==> src/rtl/serial_subtractor4_pkg.sv <==
// Shared definitions for the bit-serial subtractor: FSM state encodings and default width.
package serial_subtractor4_pkg;

  localparam int DEFAULT_WIDTH = 4;

  typedef enum logic [1:0] {
    ST_IDLE = 2'd0,
    ST_RUN  = 2'd1,
    ST_DONE = 2'd2
  } state_t;

endpackage

==> src/rtl/serial_subtractor4_full_subtractor.sv <==
// One-bit full subtractor: d = a - b - bin, with borrow-out.
module full_subtractor (
  input  logic a,
  input  logic b,
  input  logic bin,
  output logic d,
  output logic bout
);

  always_comb begin
    d    = a ^ b ^ bin;
    bout = (~a & b) | (~(a ^ b) & bin);
  end

endmodule

==> src/rtl/serial_subtractor4.sv <==
// Bit-serial subtractor computing D = A - B - Bin, LSB first, with a start/done handshake.
module serial_subtractor4
  import serial_subtractor4_pkg::*;
#(
  parameter int WIDTH = DEFAULT_WIDTH,
  parameter int CW    = 2
) (
  input  logic             clk,
  input  logic             rst,
  input  logic             start,
  input  logic [WIDTH-1:0] A,
  input  logic [WIDTH-1:0] B,
  input  logic             Bin,
  output logic             busy,
  output logic             done,
  output logic [WIDTH-1:0] D,
  output logic             Bout
);

  state_t           state, state_next;
  logic [WIDTH-1:0] sh_a, sh_b;
  logic             br;
  logic [CW-1:0]    cnt;
  logic             bit_d, bit_bout;
  logic             last_bit;

  full_subtractor u_slice (
    .a   (sh_a[0]),
    .b   (sh_b[0]),
    .bin (br),
    .d   (bit_d),
    .bout(bit_bout)
  );

  assign last_bit = (cnt == CW'(WIDTH - 1));

  always_ff @(posedge clk or posedge rst) begin
    if (rst) state <= ST_IDLE;
    else     state <= state_next;
  end

  always_comb begin
    state_next = state;
    busy       = 1'b0;
    done       = 1'b0;
    unique case (state)
      ST_IDLE: if (start) state_next = ST_RUN;
      ST_RUN: begin
        busy = 1'b1;
        if (last_bit) state_next = ST_DONE;
      end
      ST_DONE: begin
        done       = 1'b1;
        state_next = ST_IDLE;
      end
      default: state_next = ST_IDLE;
    endcase
  end

  // Operands are captured on start so the caller is free to change A/B/Bin during the run.
  always_ff @(posedge clk or posedge rst) begin
    if (rst) begin
      sh_a <= '0;
      sh_b <= '0;
      br   <= 1'b0;
      cnt  <= '0;
      D    <= '0;
      Bout <= 1'b0;
    end else begin
      unique case (state)
        ST_IDLE: begin
          if (start) begin
            sh_a <= A;
            sh_b <= B;
            br   <= Bin;
            cnt  <= '0;
            D    <= '0;
          end
        end
        ST_RUN: begin
          br   <= bit_bout;
          D    <= {bit_d, D[WIDTH-1:1]};
          sh_a <= sh_a >> 1;
          sh_b <= sh_b >> 1;
          cnt  <= cnt + 1'b1;
          if (last_bit) Bout <= bit_bout;
        end
        default: ;
      endcase
    end
  end

endmodule

==> config.mk <==
export PLATFORM = asap7
export DESIGN_NAME = serial_subtractor4
export DESIGN_NICKNAME = d
export VERILOG_FILES = /design/src/rtl/serial_subtractor4_pkg.sv /design/src/rtl/serial_subtractor4_full_subtractor.sv /design/src/rtl/serial_subtractor4.sv
export SDC_FILE = /design/constraint.sdc
export NUM_CORES = 1
export LEC_CHECK = 0
export ABC_AREA = 1
export BUFFER_PORTS_ARGS = -buffer_cell BUFx2_ASAP7_75t_R
export CAP_MARGIN = 10
export CORE_MARGIN = 1.2
export CORE_UTILIZATION = 40
export CORNER = BC
export CTS_CLUSTER_DIAMETER = 8
export CTS_CLUSTER_SIZE = 14
export DETAILED_ROUTE_END_ITERATION = 10
export GPL_TIMING_DRIVEN = 0
export PLACE_DENSITY = 0.65
export SYNTH_ARGS = -nofsm -noshare
export SYNTH_HDL_FRONTEND = slang
export SYNTH_HIERARCHICAL = 1
export SYNTH_MINIMUM_KEEP_SIZE = 0
export SYNTH_SLANG_ARGS = --single-unit
==> constraint.sdc <==
# times in ps, capacitances in fF
create_clock -name clk -period 170 [get_ports clk]
set_input_delay 8.5 -clock clk [delete_from_list [all_inputs] [get_ports clk]]
set_output_delay 8.5 -clock clk [all_outputs]
set_load 1 [all_outputs]
* Yosys cells after proc, flatten, opt, wreduce, memory -nomap -nowiden
Cells that the tools add are included.
Widths: inputs -> output; s select.
** Cells by class
- Add/sub/neg operators :: 1
- Equal/unequal tests :: 5
- Mux-type cells :: 15
- Bitwise operators :: 7
- Reductions and logical operators :: 5
** Operators by type and width (number)
- $pmux 4 s2 :: 3
- $mux 4 :: 3
- $pmux 2 s2 :: 2
- $mux 2 :: 3
- $reduce_and 2->1 :: 3
- $eq 2x2->1 const B :: 2
- $ne 2x2->1 const B :: 2
- $mux 1 :: 3
- $add 2x1->2 const B :: 1
- $and 1x1->1 :: 2
- $eq 2x1->1 const B :: 1
- $logic_not 2->1 :: 1
- $not 1->1 :: 2
- $pmux 1 s2 :: 1
- $reduce_bool 2->1 :: 1
- $xor 1x1->1 :: 2
- $or 1x1->1 :: 1
** Storage, ports and cells
- Bits in registers :: 18
- Input port bits :: 12
- Output and inout bits :: 7
- Word-level logic and storage cells :: 40

* Depth between registers and ports, before layout
Gate-level depths: netlist of the first run.
- Depth in word-level cells :: 5
- Mapped depth :: 6
- Mapped depth without buffers :: 6

* Cells and area by module
Netlist of the first run, hierarchy kept.
** By module, submodules not included
- serial_subtractor4 :: instances 1, cells an instance 105, area each 15.134 µm², seq. area each 6.823 µm²
- full_subtractor :: instances 1, cells an instance 3, area each 0.350 µm², seq. area each 0.000 µm²

* Least setup slack after synthesis of the first run
Ideal clock, no wire load.
- Path type :: flip-flop to flip-flop
- Start :: reg state[1]
- End :: reg sh_a[0]
- Library setup time :: 15.0 ps
- Arrival :: 143.0 ps
- Data required time :: 155.0 ps
- Slack :: 12.0 ps
- Cell stages (with the launch flop) :: 6
- Path buffers :: 1
- Period minus slack after synthesis :: 158.0 ps
- Cells stage by stage :: DFFASRHQNx1 INVx4 AOI21x1 BUFx6f OAI21x1 NAND2x1
** Between the ends
- Word-level cells in the longest chain between the ends :: 3
- Elaborated cells on any way between the ends :: 6
- Classes of those cells :: eq/ne: 2; mux: 1; reduce/logical: 3
** Ends and longest elaborated chain
- from (decl) :: line serial_subtractor4.sv:20 : state_t state, state_next;
- from (signal assigned) :: line serial_subtractor4.sv:39 : else state <= state_next;
- $eq 2x1->1 / $logic_not 2->1 (equally long branches) :: line serial_subtractor4.sv:70 : unique case (state)
- $reduce_bool 2->1 (no line) / $ne 2x2->1 (equally long branches)
- $reduce_and 2->1 (no line)
- to (signal assigned) :: line serial_subtractor4.sv:83 : sh_a <= sh_a >> 1;
- to (decl) :: line serial_subtractor4.sv:21 : logic [WIDTH-1:0] sh_a, sh_b;
Parallel ways exist; a longest one is shown, timed or not.
A chain may end at the register's enable or synchronous reset.

* Final worst setup path of the first run
- Start :: reg state[0]
- End :: out busy
** Between the ends
- Word-level cells in the longest chain between the ends :: 2
** Ends and longest elaborated chain
- $eq 2x1->1 :: line serial_subtractor4.sv:46 : unique case (state)
- $mux 1 :: line serial_subtractor4.sv:46
- to (decl) :: line serial_subtractor4.sv:14 : output logic busy,
No other way between the ends.

==> results of run 1 <==
==> flip-flops by register name, indices dropped and copies added, names as in the netlist <==
signal and cells:
Bout 1, D 4, br 1, sh_b 4, sh_a 4, cnt 2
state 2
==> worst min-delay path, cell delays in order <==
cell	delay (ps)
BUFx2	10
BUFx2	12
BUFx2	12
INVx1	5
OAI22x1	6
==> power groups by stage <==
stage / logic, uW / registers [uW] / clock network [uW]
2_1_floorplan: 470 / 308 / 0
3_3_place_gp: 541 / 312 / 0
3_5_place_dp: 546 / 314 / 0
4_1_cts: 599 / 306 / 104
5_1_grt: 636 / 310 / 107
6_report: 602 / 305 / 101
==> per-stage QoR <==
step / setup slack, ps / hold slack, ps / instance area (sq um)
after global placement: -0.601 / 20.7 / 18.8
after floorplan: 12.0 / 7.99 / 16.2
after global routing: 2.04 / 5.45 / 20.8
final: 9.62 / 6.83 / 20.8
after CTS: 2.43 / 5.39 / 20.8
after detailed placement: -0.341 / 21.0 / 18.8
==> cell usage in the layout, fill, tap and decap left out <==
cell type    Yosys  layout
NAND2x2          1       1
BUFx8            0       1
INVx4            1       1
DFFASRHQNx1     18      18
NAND2x1         17      17
BUFx3            0       1
BUFx6f           1       4
BUFx2            1      37
INVx6            1       1
OAI21x1         10      10
AND2x2           2       2
NOR3x1           6       6
INVx1           21      21
NOR2x1           3       3
FAx1             1       1
BUFx12f          1       1
OR2x2            4       4
OAI22x1          6       6
NOR2x2           1       1
AOI21x1          8       8
INVx3            3       3
TIEHIx1          1      18
AO21x1           1       1
==> Yosys cell counts <==
library cell  instances  area (sq um)
OAI22x1               6         0.875
NAND2x2               1         0.146
TIEHIx1               1        0.0437
OAI21x1              10          1.17
BUFx6f                1         0.146
NOR2x1                3         0.262
DFFASRHQNx1          18          6.82
INVx3                 3         0.219
INVx6                 1         0.117
INVx4                 1        0.0875
BUFx12f               1         0.262
NAND2x1              17          1.49
NOR2x2                1         0.146
AOI21x1               8         0.933
AND2x2                2         0.175
INVx1                21         0.919
BUFx2                 1        0.0729
FAx1                  1         0.204
AO21x1                1        0.0875
OR2x2                 4         0.350
NOR3x1                6         0.962
==> layer usage <==
metal	GRT usage [%]	vias up	part of all wire, %
M1	-	426	-
M4	1.41	15	5.9
M2	9.65	554	36
M7	0	-	0
M6	0	0	0
M3	11.0	36	53
M5	2.48	0	5.1
==> final timing paths <==
kind	from	endpoint	slack [ps]	depth (start not counted)
max in group asynchronous	rst	sh_a[1]	141	3
max	state[0]	busy	10	5
min in group asynchronous	rst	sh_a[3]	10	3
min	A[3]	sh_a[3]	7	5
max reg2reg	state[0]	br	10	7
min reg2reg	D[0]	D[0]	38	1
==> layout make-up <==
type	instances	area share, %
Sequential cell	18	32.8
Multi-Input combinational cell	60	32.6
Timing Repair Buffer	37	14.1
Inverter	26	6.44
Tap cell	44	6.16
Tie cell	18	3.78
Buffer	3	2.31
Clock buffer	4	1.89
==> repair_timing <==
item / in CTS / in global routing
hold buffers: 15 / 0
setup buffers: 4 / 0
pin swaps: 1 / 0
gates resized for setup: 0 / 2
cloned: 0 / 0
hold endpoints to repair: 28 / 0
endpoints found under the setup margin: 6 / 1
==> cells by family after synthesis <==
| logic type | Yosys count | share of synthesized area (%) |
|---|---|---|
| AND/OR/NAND/NOR | 34 | 22.8 |
| flip-flops | 18 | 44.1 |
| adder cells (fa/ha/maj) | 1 | 1.32 |
| buffers and inverters | 29 | 11.8 |
| AO/OA/AOI/OAI | 25 | 19.8 |
| other | 1 | 0.282 |
==> results.py, run 1 <==
metrics = {
    "final_layout": {
        "layout_cell_share_with_drive_strength_beyond_1_pct": 34.3,
        "ff_latch_area_sq_um": 6.82,
        "final_nets": 180,
        "antenna-diode-count": 0,
        "finish.cell_count_without_fillers": 210,
        "synthToLayoutAreaGrowth_pct": 34.6,
        "multi_input_comb_area_sq_um": 6.79,
        "num-fill-cells": 213,
        "final_core_util_pct": 57.0,
    },
    "outcome": {
        "outcome": "completed",
    },
    "timing": {
        "setup-tns-final_ps": 0,
        "fin_crit_ps": 160,
        "fin_skew_ps": 2.55,
        "number_of_hold_violations_in_the_final_report": 0,
        "slew_of_the_pin_with_the_lowest_slew_margin_ps": 110,
        "setup-violations-final": 0,
        "fin_crit_sh_pct": 94.3,
        "timing_max_transition_violations_final": 0,
        "fmax_mhz": 6240,
        "grt_setup_unrepaired": "no",
        "relative_slew_slack_pct": 65.5,
    },
    "power": {
        "switching_power_total_uw": 450,
        "vdd_ir_drop_max_mv": 10.5,
        "p_total_uw": 1010,
        "switching_share_pct": 44.6,
        "power.clock.fraction_pct": 10.0,
        "cell_internal_pwr_uw": 558,
        "p_comb_share_pct": 59.7,
        "power.share.sequential_pct": 30.3,
        "power.leakage_uw": 0.00952,
        "cellPowerDensity_nw_per_um2": 48400,
    },
    "floorplanning": {
        "core.rowCount": 22,
        "initial_utilization_pct": 42.3,
        "die_height_microns": 8.62,
        "core_sq_um": 36.6,
        "pin_count": 19,
        "die_x_microns": 8.62,
        "area_of_the_die_sq_um": 74.3,
    },
    "synth": {
        "netlist_area_sq_um": 15.5,
        "synthesized_area_per_cell_sq_um": 0.143,
        "synthCells": 108,
        "synthesis.yosys.warnings": 33,
        "ys_types": 21,
        "synth.yosys.seq_area_share_pct": 44.1,
        "synth-seq-cells": 18,
    },
    "routing": {
        "m3RoutedLength_microns": 144,
        "route.final.wire_length_microns": 273,
        "detail_route.iter0.violations": 14,
        "routed-via-count": 1031,
        "avgRoutedWirePerCell_microns": 1.30,
        "drt-pass1-iter-count": 2,
        "m4WireLength_microns": 16,
        "drc": 0,
        "detail-route-antenna-nets": 0,
        "route.detailed.vias_per_inst": 4.91,
        "wirelength_m2_microns": 98,
    },
    "worst_setup_path": {
        "timing.critical_path.cells": "BUFx12f > INVx6 > NAND2x2 > INVx3 > BUFx2",
        "start_kind": "flip-flop",
        "required_ps": 162,
        "worst-endpoint-arrival_ps": 152,
        "count_of_buffer_and_inverter_cells_on_the_critical_path": 4,
        "worst_setup_path_end_kind": "primary output",
        "criticalPathCategory": "reg -> out",
        "critical-path-max-stage-delay_ps": 50,
        "worst_path_dominant_cell_family": "buffers and inverters",
        "worst_path_max_delay_cell": "DFFASRHQNx1",
        "worstPathMaxFanout": 9,
    },
    "hold_path": {
        "holdCritPathClass": "in -> reg",
    },
    "global_routing": {
        "globalRouteTotalUtil_pct": 5.06,
        "grt_pass1_vias": 1102,
        "wire_length_of_the_first_global_routing_pass_microns": 484,
        "grt_max_degree": 19,
        "global_route.overflow_total": 0,
    },
    "clock_tree": {
        "clock_slew_at_the_register_clock_pins_of_the_worst_setup_and_hold_paths_ps": 22,
        "ctsHtreeMaxLevel": 1,
        "cts.sink_count": 18,
        "clock_tree.root_cell": "BUFx2",
        "cts_tree": "done",
        "clock_path_buffers": 2,
        "worstSkewPairLatency_ps": 33,
        "tritoncts.num_buffers": 3,
    },
    "placed_design": {
        "gp_routability_congestion": 0.483,
        "dp.final_hpwl_microns": 198,
        "dpl.cell_count": 187,
        "port-buffer-count": 18,
    },
    "run": {
        "number_of_violations_of_the_max_capacitance_limit": 0,
    },
}
(Power assumes the default switching activity.)
==> run 2: changes to the inputs <==
--- a/config.mk
+++ b/config.mk
@@ -8,7 +8,6 @@
 export ABC_AREA = 1
 export BUFFER_PORTS_ARGS = -buffer_cell BUFx2_ASAP7_75t_R
 export CAP_MARGIN = 10
-export CORE_MARGIN = 1.2
 export CORE_UTILIZATION = 40
 export CORNER = BC
 export CTS_CLUSTER_DIAMETER = 8
@@ -16,6 +15,7 @@
 export DETAILED_ROUTE_END_ITERATION = 10
 export GPL_TIMING_DRIVEN = 0
 export PLACE_DENSITY = 0.65
+export SKIP_CTS_REPAIR_TIMING = 1
 export SYNTH_ARGS = -nofsm -noshare
 export SYNTH_HDL_FRONTEND = slang
 export SYNTH_HIERARCHICAL = 1
==> results.py, run 2 (synthesis gave the netlist of run 1 again) <==
metrics = {
    "worst_setup_path": {
        "worst-endpoint-arrival_ps": 156,
        "worstPathMaxFanout": 9,
        "critical-path-max-stage-delay_ps": 45,
        "required_ps": 162,
        "worst_path_max_delay_cell": "DFFASRHQNx1",
        "start_kind": "flip-flop",
        "timing.critical_path.cells": "BUFx12 > INVx8 > NAND2x2 > INVx3 > BUFx3",
        "worst_path_dominant_cell_family": "buffers and inverters",
        "count_of_buffer_and_inverter_cells_on_the_critical_path": 4,
        "worst_setup_path_end_kind": "primary output",
        "criticalPathCategory": "reg -> out",
    },
    "routing": {
        "route.detailed.vias_per_inst": 4.96,
        "avgRoutedWirePerCell_microns": 1.23,
        "routed-via-count": 1052,
        "drc": 0,
        "route.final.wire_length_microns": 260,
        "detail-route-antenna-nets": 0,
        "detail_route.iter0.violations": 23,
        "drt-pass1-iter-count": 4,
    },
    "clock_tree": {
        "clock_tree.root_cell": "BUFx2",
        "cts_tree": "done",
        "worstSkewPairLatency_ps": 33,
        "cts.sink_count": 18,
        "ctsHtreeMaxLevel": 1,
        "clock_slew_at_the_register_clock_pins_of_the_worst_setup_and_hold_paths_ps": 23,
        "tritoncts.num_buffers": 3,
        "clock_path_buffers": 2,
    },
    "run": {
        "number_of_violations_of_the_max_capacitance_limit": 0,
    },
    "floorplanning": {
        "pin_count": 19,
        "area_of_the_die_sq_um": 67.6,
        "initial_utilization_pct": 42.3,
        "core.rowCount": 22,
        "die_x_microns": 8.22,
        "die_height_microns": 8.22,
        "core_sq_um": 36.6,
    },
    "power": {
        "p_total_uw": 1030,
        "power.leakage_uw": 0.00958,
        "cellPowerDensity_nw_per_um2": 49000,
        "vdd_ir_drop_max_mv": 10.0,
    },
    "final_layout": {
        "reg.largest.list": "D x4, sh_a x4, sh_b x4",
        "final_core_util_pct": 57.3,
        "mostFrequentLayoutCell": "BUFx2",
        "stdcell_area_sq_um": 21.0,
        "layout.cells.most_common_list": "33 x BUFx2, 21 x INVx1, 18 x DFFASRHQNx1, 18 x TIEHIx1, 17 x NAND2x1",
        "layout_cell_share_with_drive_strength_beyond_1_pct": 35.1,
        "num-fill-cells": 213,
        "synthToLayoutAreaGrowth_pct": 35.3,
        "antenna-diode-count": 0,
        "final_nets": 182,
    },
    "global_routing": {
        "global_route.overflow_total": 0,
        "globalRouteTotalUtil_pct": 4.98,
        "wire_length_of_the_first_global_routing_pass_microns": 428,
        "grt_pass1_vias": 976,
        "grt_max_degree": 19,
    },
    "timing": {
        "fin_crit_ps": 164,
        "relative_slew_slack_pct": 65.0,
        "fmax_mhz": 6090,
        "fin_skew_ps": 2.16,
        "timing_max_transition_violations_final": 0,
        "fin_crit_sh_pct": 96.5,
        "setup-violations-final": 0,
        "final.hold.worst_slack_ps": -1.79,
        "number_of_hold_violations_in_the_final_report": 13,
        "slew_of_the_pin_with_the_lowest_slew_margin_ps": 112,
    },
    "outcome": {
        "outcome": "finished, violations left",
        "failed_checks": "hold timing",
    },
    "placed_design": {
        "dp.final_hpwl_microns": 189,
        "gp_routability_congestion": 0.483,
        "post_dp_cell_area_sq_um": 18.8,
        "port-buffer-count": 18,
    },
    "hold_path": {
        "holdCritPathClass": "in -> async",
    },
}
[run 2: report_power, final]
part	internal (uW)	leakage (uW)	switching (uW)
Clock	50.3	0.000283	50.6
Sequential	252	0.00200	50.1
Combinational	273	0.00729	349
Total	576	0.00958	450
[run 2: stage by stage]
step,setup slack [ps],cells,TNS [ps]
2_1_floorplan,12.0,125,0
5_1_grt,-0.645,212,-0.645
3_3_place_gp,1.69,187,0
4_1_cts,-8.64,191,-13.3
3_5_place_dp,0.842,187,0
6_report,5.89,212,0
[run 2: path summary, 6_finish.rpt]
path	startpoint	end	slack, ps	cells past startpoint
max in group asynchronous	rst	state[1]	153	2
worst min-delay path	rst	sh_b[3]	-2	2
min in group clk	Bin	br	-0.5	4
worst max register to register	state[1]	sh_b[2]	18	6
worst max-delay path	state[0]	busy	6	5
worst min register to register	D[0]	D[0]	38	1
[run 2: cell type report]
class	count	area [sq um]	share of cell area (%)
Multi-Input combinational cell	60	6.79	32.4
Tap cell	44	1.28	6.12
Inverter	26	1.37	6.54
Clock buffer	4	0.394	1.88
Tie cell	18	0.787	3.76
Sequential cell	18	6.82	32.6
Buffer	3	0.452	2.16
Timing Repair Buffer	39	3.05	14.5
[run 2: layer usage]
metal | vias up | routed length [microns] | global-route usage [%]
M6 | 0 | 0 | 0
M3 | 42 | 124 | 9.34
M7 | - | 0 | 0
M1 | 430 | - | -
M2 | 569 | 104 | 11.2
M4 | 11 | 19 | 1.60
M5 | 0 | 11 | 2.45
==> run 3: changes to the inputs <==
==> constraint.sdc (replaced) <==
# times in ps, capacitances in fF
create_clock -name clk -period 151 [get_ports clk]
set_input_delay 7.55 -clock clk [delete_from_list [all_inputs] [get_ports clk]]
set_output_delay 7.55 -clock clk [all_outputs]
set_load 1 [all_outputs]
==> results.py, run 3 (synthesis gave the netlist of run 1 again) <==
metrics = {
    "timing": {
        "number_of_hold_violations_in_the_final_report": 0,
        "slew_of_the_pin_with_the_lowest_slew_margin_ps": 113,
        "timing_max_transition_violations_final": 0,
        "fin_skew_ps": 2.30,
        "relative_slew_slack_pct": 64.8,
        "grt_setup_unrepaired": "yes",
        "setup-violations-final": 4,
        "fin_crit_sh_pct": 102,
        "fin_ws_ps": -2.70,
        "fmax_mhz": 6510,
        "fin_crit_ps": 154,
    },
    "power": {
        "power.share.sequential_pct": 25.8,
        "power.clock.fraction_pct": 8.6,
        "switching_share_pct": 41.0,
        "p_comb_share_pct": 65.6,
        "cellPowerDensity_nw_per_um2": 57600,
        "vdd_ir_drop_max_mv": 13.2,
        "power.leakage_uw": 0.0114,
        "cell_internal_pwr_uw": 777,
        "switching_power_total_uw": 541,
    },
    "floorplanning": {
        "die_x_microns": 8.22,
        "die_height_microns": 8.22,
        "core_sq_um": 36.6,
        "core.rowCount": 22,
        "area_of_the_die_sq_um": 67.6,
        "pin_count": 19,
        "initial_utilization_pct": 42.3,
    },
    "placed_design": {
        "port-buffer-count": 18,
        "dpl.cell_count": 187,
        "dp.final_hpwl_microns": 189,
        "gp_routability_congestion": 0.483,
    },
    "routing": {
        "drc": 0,
        "m3RoutedLength_microns": 136,
        "routed-via-count": 1122,
        "m4WireLength_microns": 23,
        "route.final.wire_length_microns": 277,
        "drt-pass1-iter-count": 4,
        "route.detailed.vias_per_inst": 4.86,
        "avgRoutedWirePerCell_microns": 1.20,
        "detail-route-antenna-nets": 0,
        "detail_route.iter0.violations": 19,
        "wirelength_m2_microns": 106,
    },
    "hold_path": {
        "holdCritPathClass": "in -> reg",
    },
    "global_routing": {
        "grt_max_degree": 19,
        "wire_length_of_the_first_global_routing_pass_microns": 428,
        "grt_pass1_vias": 976,
        "global_route.overflow_total": 0,
        "globalRouteTotalUtil_pct": 4.98,
    },
    "worst_setup_path": {
        "start_kind": "flip-flop",
        "r2r_slack_ps": -1,
        "path_common_cell": "BUFx6f",
        "worst-endpoint-arrival_ps": 146,
        "criticalPathCategory": "reg -> out",
        "worst_path_max_delay_cell": "DFFASRHQNx1",
        "required_ps": 143,
        "timing.critical_path.cells": "BUFx6f > BUFx6f > NAND2x2 > INVx3 > BUFx3",
        "worst_setup_path_end_kind": "primary output",
        "worstPathMaxFanout": 6,
        "critical-path-max-stage-delay_ps": 49,
    },
    "clock_tree": {
        "clock_tree.root_cell": "BUFx2",
        "cts.sink_count": 18,
        "cts_tree": "done",
        "clock_slew_at_the_register_clock_pins_of_the_worst_setup_and_hold_paths_ps": 23,
        "worstSkewPairLatency_ps": 33,
        "ctsHtreeMaxLevel": 1,
        "tritoncts.num_buffers": 3,
        "clock_path_buffers": 2,
    },
    "run": {
        "number_of_violations_of_the_max_capacitance_limit": 0,
    },
    "final_layout": {
        "final_nets": 201,
        "mostFrequentLayoutCell": "BUFx2",
        "finish.cell_count_without_fillers": 231,
        "layout.cells.most_common_list": "35 x BUFx2, 23 x BUFx3, 21 x INVx1",
        "reg.largest.list": "D x4, sh_a x4, sh_b x4",
        "multi_input_comb_area_sq_um": 6.79,
        "final_core_util_pct": 62.6,
        "num-fill-cells": 213,
        "layout_cell_share_with_drive_strength_beyond_1_pct": 41.7,
        "antenna-diode-count": 0,
        "ff_latch_area_sq_um": 6.82,
        "synthToLayoutAreaGrowth_pct": 47.9,
    },
    "outcome": {
        "failed_checks": "setup timing",
        "outcome": "finished, violations left",
    },
}
run 3: worst paths after layout:
check / to / startpoint / depth (start not counted)
max: busy / state[1] / 5
min: sh_a[3] / A[3] / 5
max reg2reg: sh_b[1] / state[1] / 6
min reg2reg: D[0] / D[0] / 1
max in group asynchronous: state[0] / rst / 3
min in group asynchronous: sh_b[3] / rst / 3
run 3: cell type report:
cell class	count	area share, %
Tie cell	18	3.44
Clock buffer	4	1.72
Multi-Input combinational cell	60	29.7
Sequential cell	18	29.8
Tap cell	44	5.60
Timing Repair Buffer	58	21.6
Inverter	26	6.11
Buffer	3	2.04
run 3: metrics by stage:
stage | hold WS (ps) | TNS, ps | area (sq um) | power (uW) | setup WS, ps
after floorplan | 7.04 | -27.7 | 16.2 | 876 | -6.97
after global placement | 19.8 | -105 | 18.8 | 959 | -17.3
after detailed placement | 20.0 | -113 | 18.8 | 966 | -18.2
after CTS | -18.7 | -194 | 19.2 | 1080 | -26.7
after global routing | 4.76 | -43.7 | 22.9 | 1370 | -7.05
final | 5.77 | -5.77 | 22.9 | 1320 | -2.70
run 3: power groups by stage:
stage                     clock [uW]  combinational [uW]  sequential (uW)
after floorplan                    0                 529              347
after global placement             0                 608              351
after detailed placement           0                 613              353
after CTS                        115                 615              347
after global routing             120                 904              345
final                            113                 865              341
run 3: worst max-delay path, delay by kind of cell (launching register included):
family / cells / cell delay, ps
buffers and inverters: 4 / 50
flip-flops: 1 / 49
AND/OR/NAND/NOR: 1 / 13
run 3: layer usage:
metal | GRT usage [%] | part of all wire (%)
M3 | 9.34 | 49
M4 | 1.60 | 8.3
M6 | 0 | 0
M7 | 0 | 0
M5 | 2.45 | 4.0
M2 | 11.2 | 38
